**src/rtl/prime_sink_if.sv**
```systemverilog
// prime_sink_if: generator handshake, run control and show-ahead pop port of prime_sink.
interface prime_sink_if #(
  parameter int WIDTH_LOG = 4,
  parameter int DEPTH_LOG = 2
);
  localparam int WIDTH = 1 << WIDTH_LOG;
  logic run;
  logic gen_go;
  logic gen_ready;
  logic gen_error;
  logic [WIDTH-1:0] gen_res;
  logic rd_en;
  logic out_valid;
  logic [WIDTH-1:0] out_data;
  logic [DEPTH_LOG:0] count;
  logic error;
  modport master (
    input  run, gen_ready, gen_error, gen_res, rd_en,
    output gen_go, out_valid, out_data, count, error
  );
  modport slave (
    output run, gen_ready, gen_error, gen_res, rd_en,
    input  gen_go, out_valid, out_data, count, error
  );
endinterface

```
**src/rtl/prime_sink.sv**
```systemverilog
// prime_sink: requests primes one at a time, buffers them in a circular FIFO and halts on generator faults.
module prime_sink #(
  parameter int WIDTH_LOG = 4,
  parameter int DEPTH_LOG = 2
) (
  input logic clk,
  input logic rst,
  prime_sink_if.master bus
);
  localparam int WIDTH = 1 << WIDTH_LOG;
  localparam int DEPTH = 1 << DEPTH_LOG;
  typedef enum logic [1:0] {IDLE, ISSUE, WAIT, HALT} state_e;
  state_e state_q, state_d;
  logic [WIDTH-1:0] mem_q [DEPTH];
  logic [WIDTH-1:0] last_q;
  logic [DEPTH_LOG-1:0] wr_q, rd_q;
  logic [DEPTH_LOG:0] count_q, count_d;
  logic go_q, err_q, space, bad, push, pop;
  always_comb begin
    space = count_q < (DEPTH_LOG+1)'(DEPTH);
    bad = bus.gen_error || (bus.gen_ready && !(bus.gen_res > last_q));
    push = state_q == WAIT && !bad && bus.gen_ready;
    pop = bus.rd_en && count_q != '0;
    count_d = count_q + (DEPTH_LOG+1)'(push) - (DEPTH_LOG+1)'(pop);
    state_d = state_q;
    case (state_q)
      IDLE:    state_d = bus.run && bus.gen_ready && !bus.gen_error && space ? ISSUE : IDLE;
      ISSUE:   state_d = WAIT;
      WAIT:    state_d = bad ? HALT : bus.gen_ready ? IDLE : WAIT;
      default: state_d = HALT;
    endcase
  end
  // last_q starts at 1 so the generator's post-reset res=1 can never be accepted
  always_ff @(posedge clk) begin
    if (rst) begin
      state_q <= IDLE;
      go_q <= 1'b0;
      err_q <= 1'b0;
      wr_q <= '0;
      rd_q <= '0;
      count_q <= '0;
      last_q <= WIDTH'(1);
    end else begin
      state_q <= state_d;
      go_q <= state_d == ISSUE;
      err_q <= err_q | (state_q == WAIT && bad);
      count_q <= count_d;
      if (push) wr_q <= wr_q + 1'b1;
      if (push) last_q <= bus.gen_res;
      if (pop) rd_q <= rd_q + 1'b1;
    end
  end
  always_ff @(posedge clk) begin
    if (push) mem_q[wr_q] <= bus.gen_res;
  end
  assign bus.gen_go = go_q;
  assign bus.out_valid = count_q != '0;
  assign bus.out_data = mem_q[rd_q];
  assign bus.count = count_q;
  assign bus.error = err_q;
endmodule
```
**src/flat_wrapper.sv**
```systemverilog
// flat-port wrapper written by rule: the top's interface ports become plain ports
module prime_sink_flat 
#(
  parameter int WIDTH_LOG = 4,
  parameter int DEPTH_LOG = 2
)
  (clk, rst, bus_run, bus_gen_ready, bus_gen_error, bus_gen_res, bus_rd_en, bus_gen_go, bus_out_valid, bus_out_data, bus_count, bus_error);
  prime_sink_if #(.WIDTH_LOG(WIDTH_LOG), .DEPTH_LOG(DEPTH_LOG)) bus_i ();
  input logic clk;
  input logic rst;
  input wire logic [$bits(bus_i.run)-1:0] bus_run;
  input wire logic [$bits(bus_i.gen_ready)-1:0] bus_gen_ready;
  input wire logic [$bits(bus_i.gen_error)-1:0] bus_gen_error;
  input wire logic [$bits(bus_i.gen_res)-1:0] bus_gen_res;
  input wire logic [$bits(bus_i.rd_en)-1:0] bus_rd_en;
  output wire logic [$bits(bus_i.gen_go)-1:0] bus_gen_go;
  output wire logic [$bits(bus_i.out_valid)-1:0] bus_out_valid;
  output wire logic [$bits(bus_i.out_data)-1:0] bus_out_data;
  output wire logic [$bits(bus_i.count)-1:0] bus_count;
  output wire logic [$bits(bus_i.error)-1:0] bus_error;
  assign bus_i.run = bus_run;
  assign bus_i.gen_ready = bus_gen_ready;
  assign bus_i.gen_error = bus_gen_error;
  assign bus_i.gen_res = bus_gen_res;
  assign bus_i.rd_en = bus_rd_en;
  assign bus_gen_go = bus_i.gen_go;
  assign bus_out_valid = bus_i.out_valid;
  assign bus_out_data = bus_i.out_data;
  assign bus_count = bus_i.count;
  assign bus_error = bus_i.error;
  prime_sink #(.WIDTH_LOG(WIDTH_LOG), .DEPTH_LOG(DEPTH_LOG)) u_core (.clk(clk), .rst(rst), .bus(bus_i));
endmodule
```
**config.mk**
```make
export PLATFORM = ihp-sg13g2
export DESIGN_NAME = prime_sink_flat
export DESIGN_NICKNAME = d
export VERILOG_FILES = /design/src/rtl/prime_sink_if.sv /design/src/rtl/prime_sink.sv /design/src/flat_wrapper.sv
export SDC_FILE = /design/constraint.sdc
export NUM_CORES = 1
export LEC_CHECK = 0
export BUFFER_PORTS_ARGS = -buffer_cell sg13g2_buf_4
export CAP_MARGIN = 5
export CORE_ASPECT_RATIO = 1.2
export CORE_MARGIN = 24
export CORE_UTILIZATION = 63
export DETAILED_ROUTE_END_ITERATION = 10
export PLACE_DENSITY = 0.87
export RECOVER_POWER = 25
export SLEW_MARGIN = 20
export SYNTH_ARGS = -nofsm -noshare
export SYNTH_HDL_FRONTEND = slang
export SYNTH_SLANG_ARGS = --single-unit
```
**constraint.sdc**
```tcl
create_clock -name clk -period 2.75 [get_ports clk]
set_clock_uncertainty 0.05 [all_clocks]
set_input_delay 0.6875 -clock clk [delete_from_list [all_inputs] [get_ports clk]]
set_output_delay 0.6875 -clock clk [all_outputs]
set_load 0.01 [all_outputs]
```
==> results.md, run 1 <==
- Final Max Tran Viols: 0
- Initial antenna violation count: 0
- Simple-gate portion of the synthesized area: 0.114
- Syn_area_per_cell: 22.0 sq um
- Critical R2R Launch: u_core.last_q[13]
- Vias in the first global route: 3,161
- Period utilization: 0.839
- Hold Vio Cnt, Final: 0
- Largest net degree at the start of global routing: 17
- TritonCTS clock tree: done
- Starting DRT DRC Count: 198
- CP endpoint kind: flop
- Post-synthesis mux area share: 0.201
- DP HPWL: 10.3 mm
- Clock Latency Late Sink: 0.34 ns
- XOR/XNOR share of the synthesized area: 0.0243
- Startpoint types: input pin
- Min Tclk post-route: 2.31 ns
- Post-Place Cells: 507
- # resized after CTS: 0
- Violated checks: fanout limit
- Via count: 3,099
- Clock slew at reported path FFs: 0.03 ns
- Tapcells: 0
- IO Pins: 44
- Min-delay worst type: reg2reg
- Max-fanout violation count: 1
- CP Max Fanout: 8
- Starting density of the core: 0.659
- Final total power: 2.91 mW
- Synth unique cells: 29
- Synth-to-Final Area Change: 16.2%
- # Post-CTS Setup Buffers: 0
- Relative slew slack: 0.861
- Hold path startpoint: u_core.mem_q[2][15]
- Per-cell routed wire length: 25.6 um
- PortBufs: 43
- Remaining Overflow, GRT: 0
- Vias per cell: 5.88
- Global-route wire length before repair: 21.4 mm
- Row cnt: 32
- Core area: 12,700 sq um
- Final wirelength: 13.5 mm
- Maximum buffer depth of the clock tree: 2
- Remaining DRCs: 0
- Cells on worst reg2reg path: 10
- Clock Sinks: 93
- Maximum VDD drop: 0.00292 V
- Data arrival time of the critical path: 2.45 ns
- Yosys warns: 1
- Reg-to-Reg End: u_core.mem_q[1][15]
- Die Width: 153 um
- Mapped Area: 8380 sq um
- Worst setup startpoint: bus_gen_res[6]
- 1st-pass router iterations: 4
- Static Leak: 249 nW
- Die H: 174 um
- Antenna cells: 0
- CTS H-tree lvls: 4
- WS Path Type: in2reg
- Crit path required time: 2.89 ns
- Slew @ Worst Pin: 0.349 ns
- WHS Endpoint: u_core.mem_q[2][15]
- Final Util: 0.765
- Die area: 26,700 sq um
- Setup TNS Final: 0 ns
- R2R Setup Slk: 0.73 ns
- Fin cells: 527
- CTS Hold Buffers Added: 0
- Clock root cell: buf_4
- RSZ-0062 raised after global routing: false
- Sequential fraction of the synthesis area: 0.544
- Placer congestion estimate: 0.497
- TritonCTS buffer count: 17
- Peak Freq: 434 MHz
- Share of cells above drive strength 1: 0.106
- Fill cell count: 507
- Worst Hold Depth: 2
- Nets: 548
- Setup Viol. Count Final: 0
- Largest family of logic cells by synthesized area: multiplexers
- ANT nets after route: 0
- Run status: complete, but fails checks
- Syn Inst Count: 380
- PwrDens: 299 nW/um^2
- Synth Register Bits: 93
- MaxCap Viol Count: 0
- Compound-Gate Fraction of Synth Area: 0.0516
- Total GRT Usage: 0.0713
## state kept, by name (all words and copies together) (netlist names), named ones only
| name | flops |
|---|---|
| u_core.last_q | 16 |
| u_core.rd_q | 2 |
| u_core.bus.count | 3 |
| u_core.bus.gen_go | 1 |
| u_core.mem_q | 64 |
| u_core.bus.error | 1 |
| u_core.wr_q | 2 |
| u_core.state_q | 2 |
## per-stage QoR
stage / instance area (sq um) / setup WS [ns] / hold slack, ns
floorplan: 9040 / 0.713 / 0.212
global route: 9730 / 0.309 / 0.255
finish: 9730 / 0.443 / 0.239
global placement: 9360 / 0.357 / 0.222
CTS: 9770 / 0.580 / 0.240
detailed placement: 9360 / 0.290 / 0.230
## routing by layer
layer   routed length (um)  track usage  up-vias
Metal3                5450        0.102       75
Metal5                   6            0        -
Metal4                 340     0.000671        2
Metal1                   -            -     1610
Metal2                7680        0.192     1412
## power by group
part           switching, mW  internal [mW]
logic                 0.0907          0.133
registers             0.0189           1.90
clock network          0.326          0.442
total                  0.436           2.47
## Yosys cell counts (all sizes together)
cell type | number | area [sq um]
a22oi | 2 | 21.7
o21ai | 16 | 145
nor2 | 14 | 102
nand3 | 4 | 36.3
nor3 | 6 | 54.4
mux4 | 16 | 610
nand4 | 4 | 43.5
a221oi | 2 | 29.0
nor4 | 4 | 54.4
nand2 | 29 | 210
or2 | 2 | 18.1
a21oi | 24 | 223
mux2 | 59 | 1070
tiehi | 1 | 7.26
xnor2 | 12 | 174
nor2b | 12 | 109
nand2b | 32 | 290
dfrbpq | 93 | 4560
nand3b | 3 | 38.1
buf | 32 | 486
inv | 10 | 54.4
xor2 | 2 | 29.0
a21o | 1 | 12.7
## logic make-up (layout without fill, tap and decap cells)
family                 after synthesis  in the layout
XOR/XNOR                            14             14
multiplexers                        75             75
other                                1             93
AND/OR/NAND/NOR                    110            110
flip-flops                          93             93
buffers and inverters               42             97
AO/OA/AOI/OAI                       45             45
## layout by cell type (no fill, tap or decap)
master / instances
nor2_1: 14
dlygate4sd2_1: 4
nor2b_1: 12
nand2_1: 29
mux4_1: 16
nand4_1: 4
nor4_2: 1
dfrbpq_1: 93
o21ai_1: 16
nor3_1: 6
or2_1: 2
nor4_1: 3
inv_1: 13
nand3_1: 4
buf_1: 25
a21o_1: 1
nand2b_1: 32
mux2_1: 59
a21oi_1: 24
nand3b_1: 3
buf_4: 35
xor2_1: 2
buf_2: 4
a22oi_1: 2
a221oi_1: 2
xnor2_1: 12
buf_8: 16
tiehi: 93
## final cells by class
type / count / area (sq um) / area share
Clock buffer: 17 / 392 / 0.0403
Inverter: 10 / 54.4 / 0.00559
Multi-Input combinational cell: 244 / 3270 / 0.336
Clock inverter: 3 / 16.3 / 0.00168
Sequential cell: 93 / 4560 / 0.468
Timing Repair Buffer: 67 / 769 / 0.0791
Tie cell: 93 / 675 / 0.0694
## critical path, cell delays in order
cell	delay (ns)
buf_1	0.15
xnor2_1	0.13
nand4_1	0.24
nor3_1	0.16
o21ai_1	0.11
a21oi_1	0.25
buf_1	0.23
nand3b_1	0.21
nor2b_1	0.12
nor4_1	0.15
## worst max path at each step
stage,to,slack (ns),depth (start not counted)
after floorplan,u_core.mem_q[2][11],0.71,11
after global placement,u_core.mem_q[1][13],0.36,11
after detailed placement,u_core.mem_q[1][10],0.29,11
after CTS,bus_out_data[15],0.58,3
after global routing,u_core.bus.count[2],0.31,10
final,u_core.bus.count[2],0.44,10
Power figures use the tool's default switching activity.
==> run 2, diff against run 1 <==
ABC_AREA = 1   (was unset)
CORE_UTILIZATION = 53   (was 63)
PLACE_DENSITY = 0.78   (was 0.87)
clock period = 2.05 ns   (was 2.75 ns; I/O delays follow)
==> results.md, run 2 <==
- Sequential fraction of the synthesis area: 0.540
- Die Width: 163 um
- Leading cell types by count after synthesis: nand2_1, dfrbpq_1, a21oi_1, o21ai_1, inv_1
- Row cnt: 35
- # Post-CTS Setup Buffers: 0
- Core area: 15,200 sq um
- Starting density of the core: 0.554
- Setup Viol. Count Final: 0
- Mapped Area: 8440 sq um
- PortBufs: 43
- Antenna cells: 0
- Compound-Gate Fraction of Synth Area: 0.196
- Peak Freq: 525 MHz
- Clock slew at reported path FFs: 0.04 ns
- Max stage delay on crit path: 0.26 ns
- 1st-pass router iterations: 4
- Via count: 3,760
- Clock root cell: buf_4
- Commonest cells after routing, fill and taps aside: nand2_1, dfrbpq_1, tiehi
- Total GRT Usage: 0.0708
- Slowest CP cell: dfrbpq_1
- Maximum buffer depth of the clock tree: 2
- Remaining Overflow, GRT: 0
- Post-route cell area: 10,300 sq um
- Area of the multi-input gates: 3220 sq um
- Min-delay worst type: reg2reg
- Routed wl Metal3: 5.84 mm
- Syn Inst Count: 521
- Violated checks: fanout limit
- MaxCap Viol Count: 0
- Share of cells above drive strength 1: 0.183
- Final Util: 0.673
- Simple-gate portion of the synthesized area: 0.178
- Data arrival time of the critical path: 1.34 ns
- Clock Latency Late Sink: 0.34 ns
- Static Leak: 365 nW
- Post-Place Cells: 679
- Clock Sinks: 93
- Largest register FFs: 64
- Period utilization: 0.929
- Register Area: 4560 sq um
- TritonCTS buffer count: 17
- Hold Vio Cnt, Final: 0
- Post-synthesis mux area share: 0
- DP HPWL: 11.8 mm
- Nets: 720
- Largest Register: u_core.mem_q
- Syn_area_per_cell: 16.2 sq um
- CTS H-tree lvls: 4
- Global-route wire length before repair: 24.4 mm
- Initial antenna violation count: 0
- Post-Place Cell Area: 9920 sq um
- Maximum VDD drop: 0.00519 V
- Largest family of logic cells by synthesized area: compound AO/OA/AOI/OAI gates
- Yosys warns: 1
- Die H: 186 um
- Synth unique cells: 29
- Final total power: 4.40 mW
- Fin cells: 699
- Main flop type after synthesis: dfrbpq_1
- ANT nets after route: 0
- Synth area leaders: dfrbpq_1, nand2_1, a21oi_1, o21ai_1, a21oi_2
- Die area: 30,400 sq um
- CP endpoint kind: output port
- Setup WS pre-CTS: -0.0295 ns
- Tapcells: 0
- Relative slew slack: 0.917
- Largest net degree at the start of global routing: 17
- Routed length on Metal4: 196 um
- Crit-path leading delay family: buffers and inverters
- Cells along the critical path: buf_1, buf_1, a21oi_1, a22oi_1, buf_4
- Max-fanout violation count: 1
- XOR/XNOR share of the synthesized area: 0.0103
- Per-cell routed wire length: 21.5 um
- WS Path Type: reg2out
- TritonCTS clock tree: done
- Run status: complete, but fails checks
- Slew @ Worst Pin: 0.209 ns
- IO Pins: 44
- Most common cell after layout, fill and taps aside: nand2_1
- Starting DRT DRC Count: 192
- Fill cell count: 775
- Final Max Tran Viols: 0
- Min Tclk post-route: 1.90 ns
- Final wirelength: 15.1 mm
- Vias per cell: 5.38
- Cell with the most instances after synthesis: nand2_1
- Post-synth top area share: 0.540
- WL Metal2: 9.02 mm
- Fin worst setup slack: 0.146 ns
- WP buf/inv: 3
- Vias in the first global route: 3,804
- Worst hold slack: 0.239 ns
- PwrDens: 429 nW/um^2
- Crit path required time: 1.49 ns
- Synth-to-Final Area Change: 21.5%
- Startpoint types: flop
- Placer congestion estimate: 0.500
- Remaining DRCs: 0
- Yosys top cell by area: dfrbpq_1
- Setup TNS Final: 0 ns
- CP Max Fanout: 8
- Synth Register Bits: 93
- RSZ-0062 raised after global routing: false
- Most used cell, CP: buf_1
[run 2: changes by cell type after synthesis, sizes merged, moves of 6 or more]
| cell | change |
|---|---|
| nand2 | +70 |
| mux4 | -16 |
| o21ai | +41 |
| nor2b | -7 |
| nand3 | +6 |
| nand2b | -28 |
| mux2 | -59 |
| inv | +35 |
| a21oi | +62 |
| xnor2 | -7 |
| a22oi | +16 |
| nor2 | +41 |
[run 2: cell type report]
type,instances,share of cell area
flip-flops and latches,93,0.444
multi-input cells,352,0.314
repair buffers,96,0.110
tie cells,93,0.0658
clock buffers,17,0.0382
inverters,45,0.0260
clock inverters,3,0.00159
[run 2: logic make-up after synthesis]
kind of cell | Yosys count
AOI/OAI and AO/OA | 162
xor gates and xnor gates | 6
buffers and inverters | 75
DFF | 93
other | 1
and+or+nand+nor | 184
[run 2: final timing paths]
kind                                          from                  to  slack [ns]  cells after the start
worst max-delay path                          flop    bus_out_data[10]        0.15                      5
worst min register to register  u_core.mem_q[2][8]  u_core.mem_q[2][8]        0.24                      2
worst max register to register    u_core.last_q[7]  u_core.mem_q[3][2]        0.21                     15
worst min-delay path            u_core.mem_q[2][8]  u_core.mem_q[2][8]        0.24                      2
[run 2: layer usage]
layer   vias to the layer above  GRT usage  part of all wire
Metal4                        2          0             0.013
Metal2                     1644      0.194              0.60
Metal3                       49      0.100              0.39
Metal5                        -          0          0.000066
Metal1                     2065          -                 -
[run 2: report_power, final]
part	internal, mW	total (mW)	switching (mW)
clock network	0.593	1.03	0.439
logic	0.304	0.676	0.373
registers	2.64	2.70	0.0573
total	3.53	4.40	0.869
[run 2: worst min-delay path, cell delays in order (launching register included)]
cell	delay, ns
dfrbpq_1	0.18
nand2_1	0.04
o21ai_1	0.04
[run 2: what timing repair did]
item                                    CTS  global route
endpoints found under the setup margin    0             5
hold buffers                              0             0
resized for setup                         0             2
==> run 3, diff against run 2 <==
ABC_AREA = unset   (was 1)
RECOVER_POWER = unset   (was 25)
==> results.md, run 3 (synthesis gave the netlist of run 1 again) <==
- Max stage delay on crit path: 0.32 ns
- Largest Register: u_core.mem_q
- CP Max Fanout: 7
- Die area: 30,200 sq um
- Worst hold slack: 0.236 ns
- PwrDens: 391 nW/um^2
- Reg-to-Reg End: u_core.mem_q[3][9]
- Hold path startpoint: u_core.mem_q[2][15]
- Run status: complete, but fails checks
- Tapcells: 0
- Final Max Tran Viols: 0
- Static Leak: 382 nW
- Synth-to-Final Area Change: 19.6%
- PortBufs: 43
- Worst Hold Depth: 2
- Final wirelength: 13.6 mm
- Total GRT Usage: 0.0658
- Starting DRT DRC Count: 181
- DP HPWL: 10.8 mm
- Violated checks: fanout limit
- 1st-pass router iterations: 4
- Die H: 186 um
- Post-Place Cells: 531
- TritonCTS clock tree: done
- Final Util: 0.660
- Maximum VDD drop: 0.00352 V
- Slowest CP cell: dfrbpq_1
- Clock Latency Late Sink: 0.34 ns
- Critical R2R Launch: u_core.last_q[6]
- Peak Freq: 538 MHz
- Global-route wire length before repair: 22.0 mm
- IO Pins: 44
- Routed length on Metal4: 317 um
- Fin cells: 551
- CTS Hold Buffers Added: 0
- CTS H-tree lvls: 4
- Min-delay worst type: reg2reg
- Startpoint types: flop
- Row cnt: 35
- Largest net degree at the start of global routing: 17
- Crit path required time: 1.49 ns
- Initial antenna violation count: 0
- R2R Setup Slk: 0.26 ns
- # resized after CTS: 0
- Placer congestion estimate: 0.481
- Min Tclk post-route: 1.86 ns
- Cells along the critical path: buf_2, mux4_1, buf_4
- Maximum buffer depth of the clock tree: 2
- RSZ-0062 raised after global routing: false
- Cells on worst reg2reg path: 8
- WP buf/inv: 2
- Hold Vio Cnt, Final: 0
- Die Width: 163 um
- Fill cell count: 718
- Largest register FFs: 64
- TritonCTS buffer count: 17
- WS Path Type: reg2out
- Slew @ Worst Pin: 0.320 ns
- Clock root cell: buf_4
- MaxCap Viol Count: 0
- Final total power: 3.91 mW
- Crit-path leading delay family: buffers and inverters
- Vias in the first global route: 3,291
- Remaining Overflow, GRT: 0
- Clock Sinks: 93
- CP endpoint kind: output port
- Via count: 3,093
- Core area: 15,200 sq um
- Data arrival time of the critical path: 1.30 ns
- Register Area: 4560 sq um
- Area of the multi-input gates: 3270 sq um
- Routed wl Metal3: 5.51 mm
- Max-fanout violation count: 1
- Antenna cells: 0
- Commonest cells after routing, fill and taps aside: dfrbpq_1, tiehi, mux2_1
- # Post-CTS Setup Buffers: 0
- Relative slew slack: 0.872
- Period utilization: 0.907
- ANT nets after route: 0
- Setup Viol. Count Final: 0
- Clock slew at reported path FFs: 0.04 ns
- Starting density of the core: 0.552
- Remaining DRCs: 0
- Vias per cell: 5.61
- WL Metal2: 7.75 mm
- Per-cell routed wire length: 24.7 um
- WHS Endpoint: u_core.mem_q[2][15]
- Share of cells above drive strength 1: 0.147
- Nets: 572
run 3: how the worst max path moves through the flow:
stage | depth (start not counted) | slack [ns] | to
floorplan | 11 | 0.19 | u_core.mem_q[2][11]
global placement | 9 | -0.09 | u_core.mem_q[3][0]
detailed placement | 9 | -0.12 | u_core.mem_q[3][9]
CTS | 3 | 0.16 | bus_out_data[15]
global route | 3 | 0.08 | bus_out_data[15]
finish | 3 | 0.19 | bus_out_data[15]
run 3: layout make-up:
class                   count  share of cell area
clock inverters             3             0.00163
inverters                  10             0.00543
flip-flops and latches     93               0.455
multi-input cells         244               0.327
tie cells                  93              0.0674
clock buffers              17              0.0391
repair buffers             91               0.105
run 3: through the flow:
stage / setup WS [ns] / cell area [sq um] / setup TNS, ns
2_1_floorplan: 0.188 / 9040 / 0
3_3_place_gp: -0.0915 / 9610 / -1.12
3_5_place_dp: -0.116 / 9610 / -3.00
4_1_cts: 0.158 / 10000 / 0
5_1_grt: 0.0783 / 10000 / 0
6_report: 0.190 / 10000 / 0
run 3: per-layer routing:
metal   share of wire  up-vias  GRT usage
Metal1              -     1655          -
Metal2           0.57     1375      0.175
Metal3           0.41       59     0.0964
Metal4          0.023        4    0.00121
Metal5        0.00052        -          0
run 3: where the power goes:
group | internal (mW) | switching (mW) | total [mW]
clock | 0.593 | 0.441 | 1.03
combinational | 0.186 | 0.121 | 0.307
sequential | 2.55 | 0.0246 | 2.57
run 3: worst reg2reg max path, stage by stage (launching register included):
cell and delay (ns):
dfrbpq_1 0.21, xnor2_1 0.11, nand4_1 0.23, nor3_1 0.15, o21ai_1 0.13, a21oi_2 0.13
nand3_1 0.32, buf_4 0.19, mux2_1 0.15
